**config.mk**
```make
export PLATFORM = ihp-sg13g2
export DESIGN_NAME = dmem_arbiter
export DESIGN_NICKNAME = d
export VERILOG_FILES = /design/src/rtl/dmem_arbiter.sv
export SDC_FILE = /design/constraint.sdc
export NUM_CORES = 1
export LEC_CHECK = 0
export BUFFER_PORTS_ARGS = -buffer_cell sg13g2_buf_2
export CORE_MARGIN = 20
export CORE_UTILIZATION = 40
export CTS_BUF_LIST = sg13g2_buf_8
export DETAILED_ROUTE_END_ITERATION = 10
export GPL_ROUTABILITY_DRIVEN = 1
export PLACE_DENSITY = 0.7
export SLEW_MARGIN = 20
export SYNTH_ARGS = -nofsm -noshare
export SYNTH_HDL_FRONTEND = slang
export SYNTH_SLANG_ARGS = --single-unit
export TNS_END_PERCENT = 30
```
**constraint.sdc**
```tcl
create_clock -name clock -period 3.7 [get_ports clock]
set_clock_uncertainty 0.15 [all_clocks]
set_input_delay 0 -clock clock [delete_from_list [all_inputs] [get_ports clock]]
set_output_delay 0 -clock clock [all_outputs]
set_load 0.01 [all_outputs]
```
**src/rtl/dmem_arbiter.sv**
```systemverilog
// Round-robin two-port arbiter and access sequencer for the single-port data memory.
// Optional feature: define DMEM_ARB_BOUNDS_CHECK_EN to flag and suppress out-of-range accesses.
module dmem_arbiter #(
    parameter int DEPTH       = 64,
    parameter int WAIT_CYCLES = 1
) (
    input  logic        clock,
    input  logic        reset,
    input  logic        req0,
    input  logic        req1,
    input  logic        we0,
    input  logic        we1,
    input  logic [31:0] addr0,
    input  logic [31:0] addr1,
    input  logic [31:0] wdata0,
    input  logic [31:0] wdata1,
    output logic        gnt0,
    output logic        gnt1,
    output logic        done0,
    output logic        done1,
    output logic [31:0] rdata0,
    output logic [31:0] rdata1,
    output logic        err,
    output logic [31:0] mem_addr,
    output logic        mem_read,
    output logic        mem_write,
    output logic [31:0] mem_wdata,
    input  logic [31:0] mem_rdata
);

    localparam int DATA_W = 32;

    if (WAIT_CYCLES < 1 || WAIT_CYCLES > 15 || DEPTH < 1) begin : g_param_check
        $error("dmem_arbiter: WAIT_CYCLES must be 1..15 and DEPTH positive");
    end

    typedef enum logic [1:0] {
        IDLE,
        ACCESS,
        DONE
    } state_t;

    state_t              state;
    logic                last;
    logic                win;
    logic [3:0]          cnt;

    logic                pick;
    logic                sel_we;
    logic                sel_oob;
    logic [DATA_W-1:0]   sel_addr;
    logic [DATA_W-1:0]   sel_wdata;

    // On a tie the port that did not win last time gets the memory.
    always_comb begin
        pick      = (req0 && req1) ? ~last : req1;
        sel_we    = pick ? we1    : we0;
        sel_addr  = pick ? addr1  : addr0;
        sel_wdata = pick ? wdata1 : wdata0;
`ifdef DMEM_ARB_BOUNDS_CHECK_EN
        sel_oob   = (sel_addr >= DATA_W'(DEPTH));
`else
        sel_oob   = 1'b0;
`endif
    end

`ifdef DMEM_ARB_BOUNDS_CHECK_EN
    logic lat_oob;
`else
    assign err = 1'b0;
`endif

    // mem_* registers double as the latched request, so requester changes cannot reach the memory.
    always_ff @(posedge clock or negedge reset) begin
        if (!reset) begin
            state     <= IDLE;
            last      <= 1'b1;
            win       <= 1'b0;
            cnt       <= 4'd0;
            gnt0      <= 1'b0;
            gnt1      <= 1'b0;
            done0     <= 1'b0;
            done1     <= 1'b0;
            rdata0    <= '0;
            rdata1    <= '0;
            mem_addr  <= '0;
            mem_read  <= 1'b0;
            mem_write <= 1'b0;
            mem_wdata <= '0;
`ifdef DMEM_ARB_BOUNDS_CHECK_EN
            lat_oob   <= 1'b0;
            err       <= 1'b0;
`endif
        end else begin
            case (state)
                IDLE: begin
                    if (req0 || req1) begin
                        win       <= pick;
                        gnt0      <= ~pick;
                        gnt1      <= pick;
                        mem_addr  <= sel_addr;
                        mem_wdata <= sel_wdata;
                        mem_read  <= ~sel_we && ~sel_oob;
                        mem_write <= sel_we && ~sel_oob;
                        cnt       <= 4'(WAIT_CYCLES - 1);
`ifdef DMEM_ARB_BOUNDS_CHECK_EN
                        lat_oob   <= sel_oob;
`endif
                        state     <= ACCESS;
                    end
                end
                ACCESS: begin
                    if (cnt == 4'd0) begin
                        // mem_read is only set for in-range reads, so it gates the capture.
                        if (mem_read) begin
                            if (win) rdata1 <= mem_rdata;
                            else     rdata0 <= mem_rdata;
                        end
                        mem_read  <= 1'b0;
                        mem_write <= 1'b0;
                        done0     <= ~win;
                        done1     <= win;
`ifdef DMEM_ARB_BOUNDS_CHECK_EN
                        err       <= lat_oob;
`endif
                        state     <= DONE;
                    end else begin
                        cnt <= cnt - 4'd1;
                    end
                end
                DONE: begin
                    done0 <= 1'b0;
                    done1 <= 1'b0;
                    gnt0  <= 1'b0;
                    gnt1  <= 1'b0;
`ifdef DMEM_ARB_BOUNDS_CHECK_EN
                    err   <= 1'b0;
`endif
                    last  <= win;
                    state <= IDLE;
                end
                default: state <= IDLE;
            endcase
        end
    end

endmodule

```
Word level (Yosys, flattened, before mapping):

Index checks and enable logic that the tools add are counted.

* input port bits: 166
* memories: 0
* memory bits (writable): 0
* register bits: 142
* bits in latches: 0
* memory bits (read-only): 0

* magnitude comparators: 0
* multiply operators: 0
* add/sub/neg operators: 1
* eq/ne operators: 5
* shifts and indexed selects: 0
* bitwise operators: 4
* divide/modulo/power cells: 0
* reductions and logical operators: 15
* muxes and demuxes: 23

Operator list (number)
* 32-bit two-way mux: 2
* 1-bit one-hot mux with 2 select lines: 6
* 1-bit two-way mux: 9
* 4-bit two-way mux: 2
* 4-bit one-hot mux with 2 select lines: 1
* 2-bit AND reduction: 4
* 4-bit AND reduction: 2
* 2-bit inequality test, second input constant: 3
* 3-bit AND reduction: 2
* 2-bit nonzero test: 3
* 4-bit zero test: 1
* 2-bit two-way mux: 2
* 1-bit NOT: 4
* 2-bit one-hot mux with 2 select lines: 1
* 4-bit by 1-bit subtractor with 4-bit output, second input constant: 1
* 2-bit by 1-bit == test with 1-bit output, second input constant: 1
* 2-bit == test, second input constant: 1
* 2-bit zero test: 1
* 1-bit logical AND: 1
* 1-bit logical OR: 1

Logic depth before layout (Yosys ltp):

Gate-level depths: netlist of the first run.

* depth after elaboration: 6
* gate-level depth with buffers: 8
* mapped depth without buffers: 4

Worst setup path after synthesis of the first run:

OpenSTA, ideal clock, no wires.

* path kind: flip-flop to flip-flop
* from: register state[0]
* to: register rdata1[0]
* data required time: 3428 ps
* period minus slack after synthesis: 1372 ps
* cell stages (with the launch flop): 8
* arrival time: 1100 ps
* slack: 2328 ps
* path through: dfrbpq_1 buf_8 nor2b_2 nand3_1 buf_4 nor3_2 buf_8 mux2_1

* cells in the longest elaborated chain, start to end: 2

Ends and longest elaborated chain
* start: declaration: line 43 `state_t state;`
* start signal: assignment: line 76 `state <= IDLE;`
* start signal: assignment: line 109 `state <= ACCESS;`
* start signal: assignment: line 126 `state <= DONE;`
* 2-bit by 1-bit == test with 1-bit output: line 95 `case (state)`
* 4-bit AND reduction (no source line)
* end signal: assignment: line 116 `if (win) rdata1 <= mem_rdata;`
* end: declaration: line 22 `output logic [31:0] rdata1,`

Every way passes these cells.
A chain may end at the register's enable or synchronous reset.

Worst setup path after layout of the first run:

* from: register state[0]
* to: register mem_wdata[10]

* cells in the longest elaborated chain, start to end: 2

Ends and longest elaborated chain
* 2-bit zero test: line 95
* 2-bit AND reduction (no source line)
* end signal: assignment: line 102 `mem_wdata <= sel_wdata;`
* end: declaration: line 27 `output logic [31:0] mem_wdata,`

Every way passes these cells.

==> flow_summary.json, run 1 <==
{
  "dp_hpwl_mm": 22.9,
  "dieWidth_um": 203,
  "seq_power_share_pct": 49.1,
  "postRouteWirelength_mm": 34.7,
  "portBuffers": 299,
  "taps": 0,
  "end_kind": "flop",
  "crit_path_max_incr_delay_ns": 0.42,
  "crit_fanout": 8,
  "tritoncts": "done",
  "syn_area_per_cell_um2": 21.6,
  "internal_power_mw": 5.12,
  "fillers": 1046,
  "worstPathRequired_ns": 3.73,
  "layout.nets": 1202,
  "wl_per_cell_um": 33.1,
  "antenna_found_initial": 0,
  "wl_metal4_mm": 1.93,
  "n_antenna_cell": 0,
  "vias": 6126,
  "core_area_mm2": 0.0258,
  "clk_pin_slew_ns": 0.03,
  "dr.pass1.iters": 5,
  "drv_fanout": 1,
  "synth_cells": 492,
  "drive_gt1_share_pct": 33.4,
  "grt_use_total_pct": 11.0,
  "pwr-share-comb_pct": 29.4,
  "final_core_util_pct": 67.4,
  "regArea_mm2": 0.00696,
  "grt_pass1_vias": 6435,
  "crit_type": "flop to flop",
  "globalplace.congestion": 0.644,
  "layout_commonest_cell": "buf_2",
  "num_rows": 42,
  "highest_layer": "Metal4",
  "layout_min_cycle_time_ns": 2.38,
  "swShare_pct": 25.3,
  "violations": "max-fanout violations",
  "clk_path_buf_depth": 3,
  "worst_ep_arrival_time_ns": 2.41,
  "status": "finished with violations",
  "slowest_stage": "dlygate4sd3_1",
  "worst_ir_drop_vdd_mv": 5.69,
  "synth.area.top_cells": "dfrbpq_1 65%, mux2_1 11%, nand2_1 9.2%",
  "syn-num-nets": 658,
  "hold_path.class": "primary input to flop",
  "cts-buffers-inserted": 49,
  "yosys.area.top_type_share_pct": 65.4,
  "die_y_um": 203,
  "hold_violations": 0,
  "metal2_length_mm": 16.8,
  "yosysUniqueCellTypes": 24,
  "start_kind": "flop",
  "path_cells": "buf_1, nor2_1, and3_1, buf_1, buf_1, buf_1, buf_1, a22oi_1, dlygate4sd3_1, nand2_1",
  "relSlewSlack_pct": 85.2,
  "placed_cell_area_mm2": 0.0134,
  "dr_wl_metal3_mm": 15.9,
  "final_area_mm2": 0.0174,
  "setup_violations": 0,
  "ys_seq_area_share_pct": 65.4,
  "p_per_area_mw_per_mm2": 394,
  "final_antenna_net_count": 0,
  "root_buffer": "buf_8",
  "htree_num_levels": 5,
  "grt_max_degree": 17,
  "cts.sinks": 142,
  "worst_pin_slew_ns": 0.370,
  "slew_viol_final": 0,
  "cpMostUsedCell": "buf_1",
  "multi_input_comb_area_mm2": 0.00329,
  "fin_crit_sh_pct": 64.3,
  "tns_ns": 0,
  "area_growth_pct": 63.7,
  "grt_pass1_wl_mm": 51.2,
  "ios": 301,
  "viasPerCell": 5.85,
  "switchingPower_mw": 1.73,
  "pwr-share-clk_pct": 21.5,
  "power_leakage_nw": 725,
  "synthesis.area_mm2": 0.0106,
  "ys.warnings.count": 1,
  "dieArea_mm2": 0.0412,
  "clk_latency_ns": 0.30,
  "start_util_pct": 41.2,
  "drv_cap": 0,
  "max_freq_mhz": 420,
  "rsz0062_at_grt": "no",
  "drc": 0,
  "layout_common_cells": "299 x buf_2, 167 x dlygate4sd3_1, 142 x dfrbpq_1",
  "synth_seq_cells": 142,
  "grt-ovfl-total": 0,
  "drtIter0Drc": 478,
  "yosysTopAreaCell": "dfrbpq_1"
}
logic make-up (layout without fill, tap and decap cells):
kind of cell	after synthesis	in the layout	share of synthesized area [%]
other	1	1	0.0683
AO/OA/AOI/OAI	84	84	8.32
flip-flops	142	142	65.4
AND/OR/NAND/NOR	159	159	11.4
buffers and inverters	40	596	3.53
multiplexers	66	66	11.3
cells in the mapped netlist:
master,number
nand2b_1,2
a21oi_1,1
buf_4,4
buf_8,4
inv_1,7
nor4_1,1
and3_1,1
mux2_1,66
o21ai_1,16
dfrbpq_1,142
nor2b_1,2
buf_2,2
nand3b_1,1
buf_1,23
and2_1,4
nand2_1,135
nor2b_2,1
or2_1,2
a22oi_1,65
nor2_1,4
tielo,1
nor3_2,1
a21o_1,2
nand3_1,5
power groups by stage:
stage          combinational, mW  clock [mW]  sequential [mW]
4_1_cts                     1.93        1.48             3.35
3_5_place_dp                1.63           0             3.36
6_report                    2.02        1.47             3.36
3_3_place_gp                1.60           0             3.34
5_1_grt                     2.16        1.56             3.42
2_1_floorplan              0.683           0             3.42
path summary, 6_finish.rpt:
| check | startpoint | end | slack, ns | depth (start not counted) |
|---|---|---|---|---|
| max | state[0]$_DFFE_PN0P_ | mem_wdata[10]$_DFFE_PN0P_ | 1.32 | 10 |
| min | mem_rdata[22] | rdata1[22]$_DFFE_PN0P_ | 0.11 | 3 |
| max reg2reg | state[0]$_DFFE_PN0P_ | mem_wdata[10]$_DFFE_PN0P_ | 1.32 | 10 |
| min reg2reg | mem_addr[7]$_DFFE_PN0P_ | mem_addr[7]$_DFFE_PN0P_ | 0.13 | 2 |
| max in group asynchronous | reset | rdata0[22]$_DFFE_PN0P_ | 2.23 | 6 |
| min in group asynchronous | reset | mem_wdata[22]$_DFFE_PN0P_ | 0.20 | 2 |
through the flow:
step	power (mW)	instances	hold slack [ns]	setup WS, ns
2_1_floorplan	4.11	492	-0.0530	2.33
3_3_place_gp	4.94	818	0.0408	1.94
3_5_place_dp	4.99	818	0.0432	1.84
4_1_cts	6.76	1048	0.0982	1.46
5_1_grt	7.14	1048	0.0958	1.15
6_report	6.86	1048	0.113	1.32
layout make-up:
| type | count | area share (%) |
|---|---|---|
| Clock buffer | 49 | 6.64 |
| Tie cell | 1 | 0.0417 |
| Multi-Input combinational cell | 309 | 18.9 |
| Sequential cell | 142 | 40.0 |
| Inverter | 7 | 0.219 |
| Timing Repair Buffer | 526 | 33.8 |
| Clock inverter | 14 | 0.438 |
metal layers:
| metal | GRT usage, % | up-vias |
|---|---|---|
| Metal5 | 0 | - |
| Metal4 | 0.660 | 0 |
| Metal3 | 17.7 | 303 |
| Metal2 | 26.7 | 2894 |
| Metal1 | - | 2929 |
sequential cells by signal (all words and copies together), names as in the netlist:
name and flops:
cnt 4, done0 1, done1 1, gnt0 1
gnt1 1, last 1, mem_addr 32, mem_read 1
mem_wdata 32, mem_write 1, rdata0 32, rdata1 32
state 2, win 1
critical path, delay by kind of cell, from the launching register on:
family / cells / cell delay [ns]
buffers and inverters: 6 / 1.42
DFF: 1 / 0.19
AOI/OAI and AO/OA: 1 / 0.12
and+or+nand+nor: 3 / 0.38
what timing repair did:
item                                    CTS  global route
resized for setup                         0             0
hold buffers                            167             0
hold endpoints to repair                135             0
setup buffers                             0             0
endpoints found under the setup margin    0             0
No activity file was read; power rests on OpenSTA's default activity.
==> run 2, diff against run 1 <==
--- a/config.mk
+++ b/config.mk
@@ -11,7 +11,7 @@
 export CTS_BUF_LIST = sg13g2_buf_8
 export DETAILED_ROUTE_END_ITERATION = 10
 export GPL_ROUTABILITY_DRIVEN = 1
-export PLACE_DENSITY = 0.7
+export PLACE_DENSITY = 0.73
 export SLEW_MARGIN = 20
 export SYNTH_ARGS = -nofsm -noshare
 export SYNTH_HDL_FRONTEND = slang
==> constraint.sdc (replaced) <==
create_clock -name clock -period 1.9 [get_ports clock]
set_clock_uncertainty 0.15 [all_clocks]
set_input_delay 0 -clock clock [delete_from_list [all_inputs] [get_ports clock]]
set_output_delay 0 -clock clock [all_outputs]
set_load 0.01 [all_outputs]
==> flow_summary.json, run 2 (synthesis gave the netlist of run 1 again) <==
{
  "drv_fanout": 1,
  "clk_pin_slew_ns": 0.02,
  "relSlewSlack_pct": 85.5,
  "finalNonFillerCells": 1060,
  "taps": 0,
  "grt_use_total_pct": 10.8,
  "postRouteWirelength_mm": 33.9,
  "p_per_area_mw_per_mm2": 758,
  "root_buffer": "buf_8",
  "start_kind": "flop",
  "antenna_found_initial": 0,
  "slowest_stage": "dlygate4sd3_1",
  "clk_latency_ns": 0.30,
  "cp_top_family": "buffers and inverters",
  "portBuffers": 299,
  "worst_ir_drop_vdd_mv": 13.8,
  "grt_max_degree": 17,
  "dieWidth_um": 203,
  "crit_buf_inv": 3,
  "drv_cap": 0,
  "layout_min_cycle_time_ns": 1.74,
  "crit_type": "flop to flop",
  "crit_fanout": 8,
  "dieArea_mm2": 0.0412,
  "drc": 0,
  "dp_cells": 831,
  "max_freq_mhz": 574,
  "wl_per_cell_um": 32.0,
  "core_area_mm2": 0.0258,
  "hold_violations": 0,
  "total_power_mw": 13.3,
  "grt-ovfl-total": 0,
  "n_antenna_cell": 0,
  "cts_setup_buffers": 0,
  "cts.sinks": 142,
  "tns_ns": 0,
  "violations": "max-fanout violations",
  "viasPerCell": 5.58,
  "layout_commonest_cell": "buf_2",
  "tritoncts": "done",
  "htree_num_levels": 5,
  "hold_path.class": "primary input to flop",
  "timing.hold.ws_ns": 0.114,
  "ios": 301,
  "power_leakage_nw": 715,
  "die_y_um": 203,
  "area_growth_pct": 65.4,
  "dr.pass1.iters": 4,
  "worst_ep_arrival_time_ns": 1.77,
  "fin_crit_sh_pct": 91.7,
  "clk_path_buf_depth": 3,
  "layout.nets": 1214,
  "drive_gt1_share_pct": 34.9,
  "vias": 5914,
  "worstPathRequired_ns": 1.93,
  "end_kind": "flop",
  "cts-buffers-inserted": 49,
  "dp_hpwl_mm": 22.6,
  "layout_common_cells": "312 x buf_2, 166 x dlygate4sd3_1, 142 x dfrbpq_1",
  "start_util_pct": 41.2,
  "globalplace.congestion": 0.629,
  "status": "finished with violations",
  "grt_pass1_wl_mm": 49.7,
  "drtIter0Drc": 328,
  "crit_path_max_incr_delay_ns": 0.42,
  "fillers": 1071,
  "slew_viol_final": 0,
  "setup_violations": 0,
  "num_rows": 42,
  "path_cells": "nor2_1, and3_2, buf_8, buf_2, a22oi_1, dlygate4sd3_1, nand2_1",
  "worst_pin_slew_ns": 0.364,
  "final_core_util_pct": 68.1,
  "rsz0062_at_grt": "no",
  "final_antenna_net_count": 0,
  "grt_pass1_vias": 6269
}
-- run 2: cell count changes in the layout (fill, tap and decap cells not counted), sizes merged --
| cell | previous run | this run |
|---|---|---|
| dlygate4sd3 | 167 | 166 |
| buf | 408 | 421 |
-- run 2: what timing repair did --
item / 4_1_cts / 5_1_grt
endpoints found under the setup margin: 0 / 44
resized for setup: 0 / 4
hold buffers: 166 / 0
hold endpoints to repair: 146 / 0
-- run 2: path summary, 6_finish.rpt --
kind | slack [ns] | endpoint | start | cells after the start
setup reg to reg | 0.16 | mem_addr[31]$_DFFE_PN0P_ | state[1]$_DFFE_PN0P_ | 7
max in group asynchronous | 0.78 | mem_wdata[25]$_DFFE_PN0P_ | reset | 5
hold / removal | 0.11 | rdata1[21]$_DFFE_PN0P_ | mem_rdata[21] | 3
min in group asynchronous | 0.19 | rdata1[25]$_DFFE_PN0P_ | reset | 2
setup / recovery | 0.16 | mem_addr[31]$_DFFE_PN0P_ | state[1]$_DFFE_PN0P_ | 7
hold reg to reg | 0.13 | mem_addr[12]$_DFFE_PN0P_ | mem_addr[12]$_DFFE_PN0P_ | 2
-- run 2: metrics by stage --
step | setup slack (ns) | area (um^2)
after floorplan | 0.528 | 10600
after global placement | 0.286 | 13600
after detailed placement | 0.230 | 13600
after CTS | 0.101 | 17600
after global routing | 0.0525 | 17600
final | 0.158 | 17600
-- run 2: cell type report --
cell class | count | area, um^2 | area share, %
Sequential cell | 142 | 6960 | 39.6
Timing Repair Buffer | 538 | 6050 | 34.4
Multi-Input combinational cell | 309 | 3310 | 18.8
Clock buffer | 49 | 1160 | 6.57
Clock inverter | 14 | 76.2 | 0.433
Inverter | 7 | 38.1 | 0.217
Tie cell | 1 | 7.26 | 0.0413
-- run 2: tightest hold or removal path: cells and delay by family --
| kind | cells | cell delay, ns |
|---|---|---|
| multiplexers | 1 | 0.08 |
| buffers and inverters | 2 | 0.41 |
-- run 2: metal layers --
| metal | track usage (%) | part of all wire, % | wire (um) | up-vias |
|---|---|---|---|---|
| Metal3 | 16.8 | 44 | 14900 | 200 |
| Metal4 | 0.469 | 4.0 | 1360 | 0 |
| Metal5 | 0 | 0 | 0 | - |
| Metal1 | - | - | - | 2947 |
| Metal2 | 27.1 | 52 | 17700 | 2767 |
-- run 2: report_power, final --
group	switching (mW)	total, mW	internal (mW)
clock	0.974	2.88	1.91
sequential	0.514	6.51	5.99
combinational	1.80	3.95	2.14
==> run 3, diff against run 2 <==
--- a/config.mk
+++ b/config.mk
@@ -8,10 +8,9 @@
 export BUFFER_PORTS_ARGS = -buffer_cell sg13g2_buf_2
 export CORE_MARGIN = 20
 export CORE_UTILIZATION = 40
-export CTS_BUF_LIST = sg13g2_buf_8
 export DETAILED_ROUTE_END_ITERATION = 10
 export GPL_ROUTABILITY_DRIVEN = 1
-export PLACE_DENSITY = 0.73
+export PLACE_DENSITY_LB_ADDON = 0.15
 export SLEW_MARGIN = 20
 export SYNTH_ARGS = -nofsm -noshare
 export SYNTH_HDL_FRONTEND = slang
==> flow_summary.json, run 3 (synthesis gave the netlist of run 1 again) <==
{
  "drv_fanout": 1,
  "dr.pass1.iters": 5,
  "crit_buf_inv": 4,
  "grt_max_degree": 17,
  "grt-ovfl-total": 0,
  "path_cells": "buf_1, nor4_2, buf_2, buf_1, a22oi_1, dlygate4sd3_1, nand2_1",
  "dieArea_mm2": 0.0412,
  "fin_crit_sh_pct": 95.6,
  "clk_pin_slew_ns": 0.03,
  "hold_violations": 0,
  "cp_top_family": "buffers and inverters",
  "area_growth_pct": 68.6,
  "layout_commonest_cell": "buf_2",
  "clk_path_buf_depth": 3,
  "worstPathRequired_ns": 1.99,
  "violations": "max-fanout violations",
  "antenna_found_initial": 0,
  "worst_ep_arrival_time_ns": 1.91,
  "drtIter0Drc": 358,
  "grt_pass1_vias": 6618,
  "p_per_area_mw_per_mm2": 773,
  "layout.nets": 1216,
  "taps": 0,
  "ios": 301,
  "cts-buffers-inserted": 49,
  "vias": 6134,
  "crit_type": "flop to flop",
  "cts.sinks": 142,
  "relSlewSlack_pct": 86.0,
  "tns_ns": 0,
  "total_power_mw": 13.9,
  "root_buffer": "buf_8",
  "worst_pin_slew_ns": 0.350,
  "die_y_um": 203,
  "setup_violations": 0,
  "core_area_mm2": 0.0258,
  "worst_ir_drop_vdd_mv": 8.22,
  "dp_hpwl_mm": 22.6,
  "hold_depth": 3,
  "status": "finished with violations",
  "dieWidth_um": 203,
  "placed_cell_area_mm2": 0.0136,
  "cpMostUsedCell": "buf_1",
  "drive_gt1_share_pct": 34.7,
  "layout_min_cycle_time_ns": 1.82,
  "clk_latency_ns": 0.36,
  "max_freq_mhz": 551,
  "start_kind": "flop",
  "slew_viol_final": 0,
  "reg2reg_depth": 7,
  "start_util_pct": 41.2,
  "drc": 0,
  "slowest_stage": "dlygate4sd3_1",
  "final_antenna_net_count": 0,
  "grt_pass1_wl_mm": 50.2,
  "end_kind": "flop",
  "portBuffers": 299,
  "tritoncts": "done",
  "crit_path_max_incr_delay_ns": 0.41,
  "num_rows": 42,
  "final_area_mm2": 0.0179,
  "fillers": 1022,
  "drv_cap": 0,
  "power_leakage_nw": 704,
  "crit_fanout": 6,
  "cp_num_cells": 7,
  "wl_per_cell_um": 31.8,
  "layout_common_cells": "311 x buf_2, 166 x dlygate4sd3_1, 142 x dfrbpq_1",
  "grt_use_total_pct": 10.8,
  "hold_path.class": "primary input to flop",
  "final_core_util_pct": 69.4,
  "viasPerCell": 5.78,
  "n_antenna_cell": 0,
  "globalplace.congestion": 0.650,
  "postRouteWirelength_mm": 33.8,
  "htree_num_levels": 5
}
run 3: changes by cell type in the layout (fill, tap and decap cells not counted):
| cell | change |
|---|---|
| buf_1 | +3 |
| buf_16 | +16 |
| buf_2 | -1 |
| buf_4 | +2 |
| buf_8 | -18 |
run 3: path summary, 6_finish.rpt:
| path | start | endpoint | slack [ns] |
|---|---|---|---|
| max in group asynchronous | reset | mem_addr[12]$_DFFE_PN0P_ | 0.83 |
| hold / removal | mem_rdata[22] | rdata1[22]$_DFFE_PN0P_ | 0.05 |
| hold reg to reg | mem_wdata[11]$_DFFE_PN0P_ | mem_wdata[11]$_DFFE_PN0P_ | 0.13 |
| setup / recovery | state[0]$_DFFE_PN0P_ | mem_addr[23]$_DFFE_PN0P_ | 0.08 |
| setup reg to reg | state[0]$_DFFE_PN0P_ | mem_addr[23]$_DFFE_PN0P_ | 0.08 |
| min in group asynchronous | reset | mem_addr[22]$_DFFE_PN0P_ | 0.25 |
run 3: what timing repair did:
| action | 4_1_cts | 5_1_grt |
|---|---|---|
| setup endpoints to repair | 0 | 27 |
| gates resized for setup | 0 | 6 |
| hold endpoints to repair | 164 | 0 |
| setup buffers | 0 | 2 |
| hold buffers | 166 | 0 |
run 3: final cells by class:
type | count | area (um^2) | share of cell area, %
Tie cell | 1 | 7.26 | 0.0405
Clock inverter | 14 | 76.2 | 0.425
Clock buffer | 49 | 1500 | 8.39
Timing Repair Buffer | 540 | 6040 | 33.7
Inverter | 7 | 38.1 | 0.212
Multi-Input combinational cell | 309 | 3310 | 18.4
Sequential cell | 142 | 6960 | 38.8
run 3: through the flow:
step | hold WS (ns) | std cells | setup WS (ns)
after floorplan | -0.0530 | 492 | 0.528
after global placement | 0.0398 | 831 | 0.354
after detailed placement | 0.0467 | 831 | 0.280
after CTS | 0.00834 | 1060 | 0.0174
after global routing | 0.0146 | 1062 | -0.00437
final | 0.0467 | 1062 | 0.0835
run 3: where the power goes:
| part | switching, mW | internal (mW) |
|---|---|---|
| sequential | 0.522 | 5.99 |
| clock | 1.07 | 2.51 |
| combinational | 1.80 | 1.95 |
| total | 3.40 | 10.5 |
run 3: worst min-delay path, cell delays in order:
cell and delay (ns):
dlygate4sd3_1 0.35, buf_2 0.08, mux2_1 0.08
run 3: layer usage:
layer   vias to the layer above  GRT usage (%)  wire, um
Metal1                     2957              -         -
Metal2                     2912           25.6     16000
Metal3                      261           17.6     15700
Metal4                        4           1.01      2050
Metal5                        -              0         7
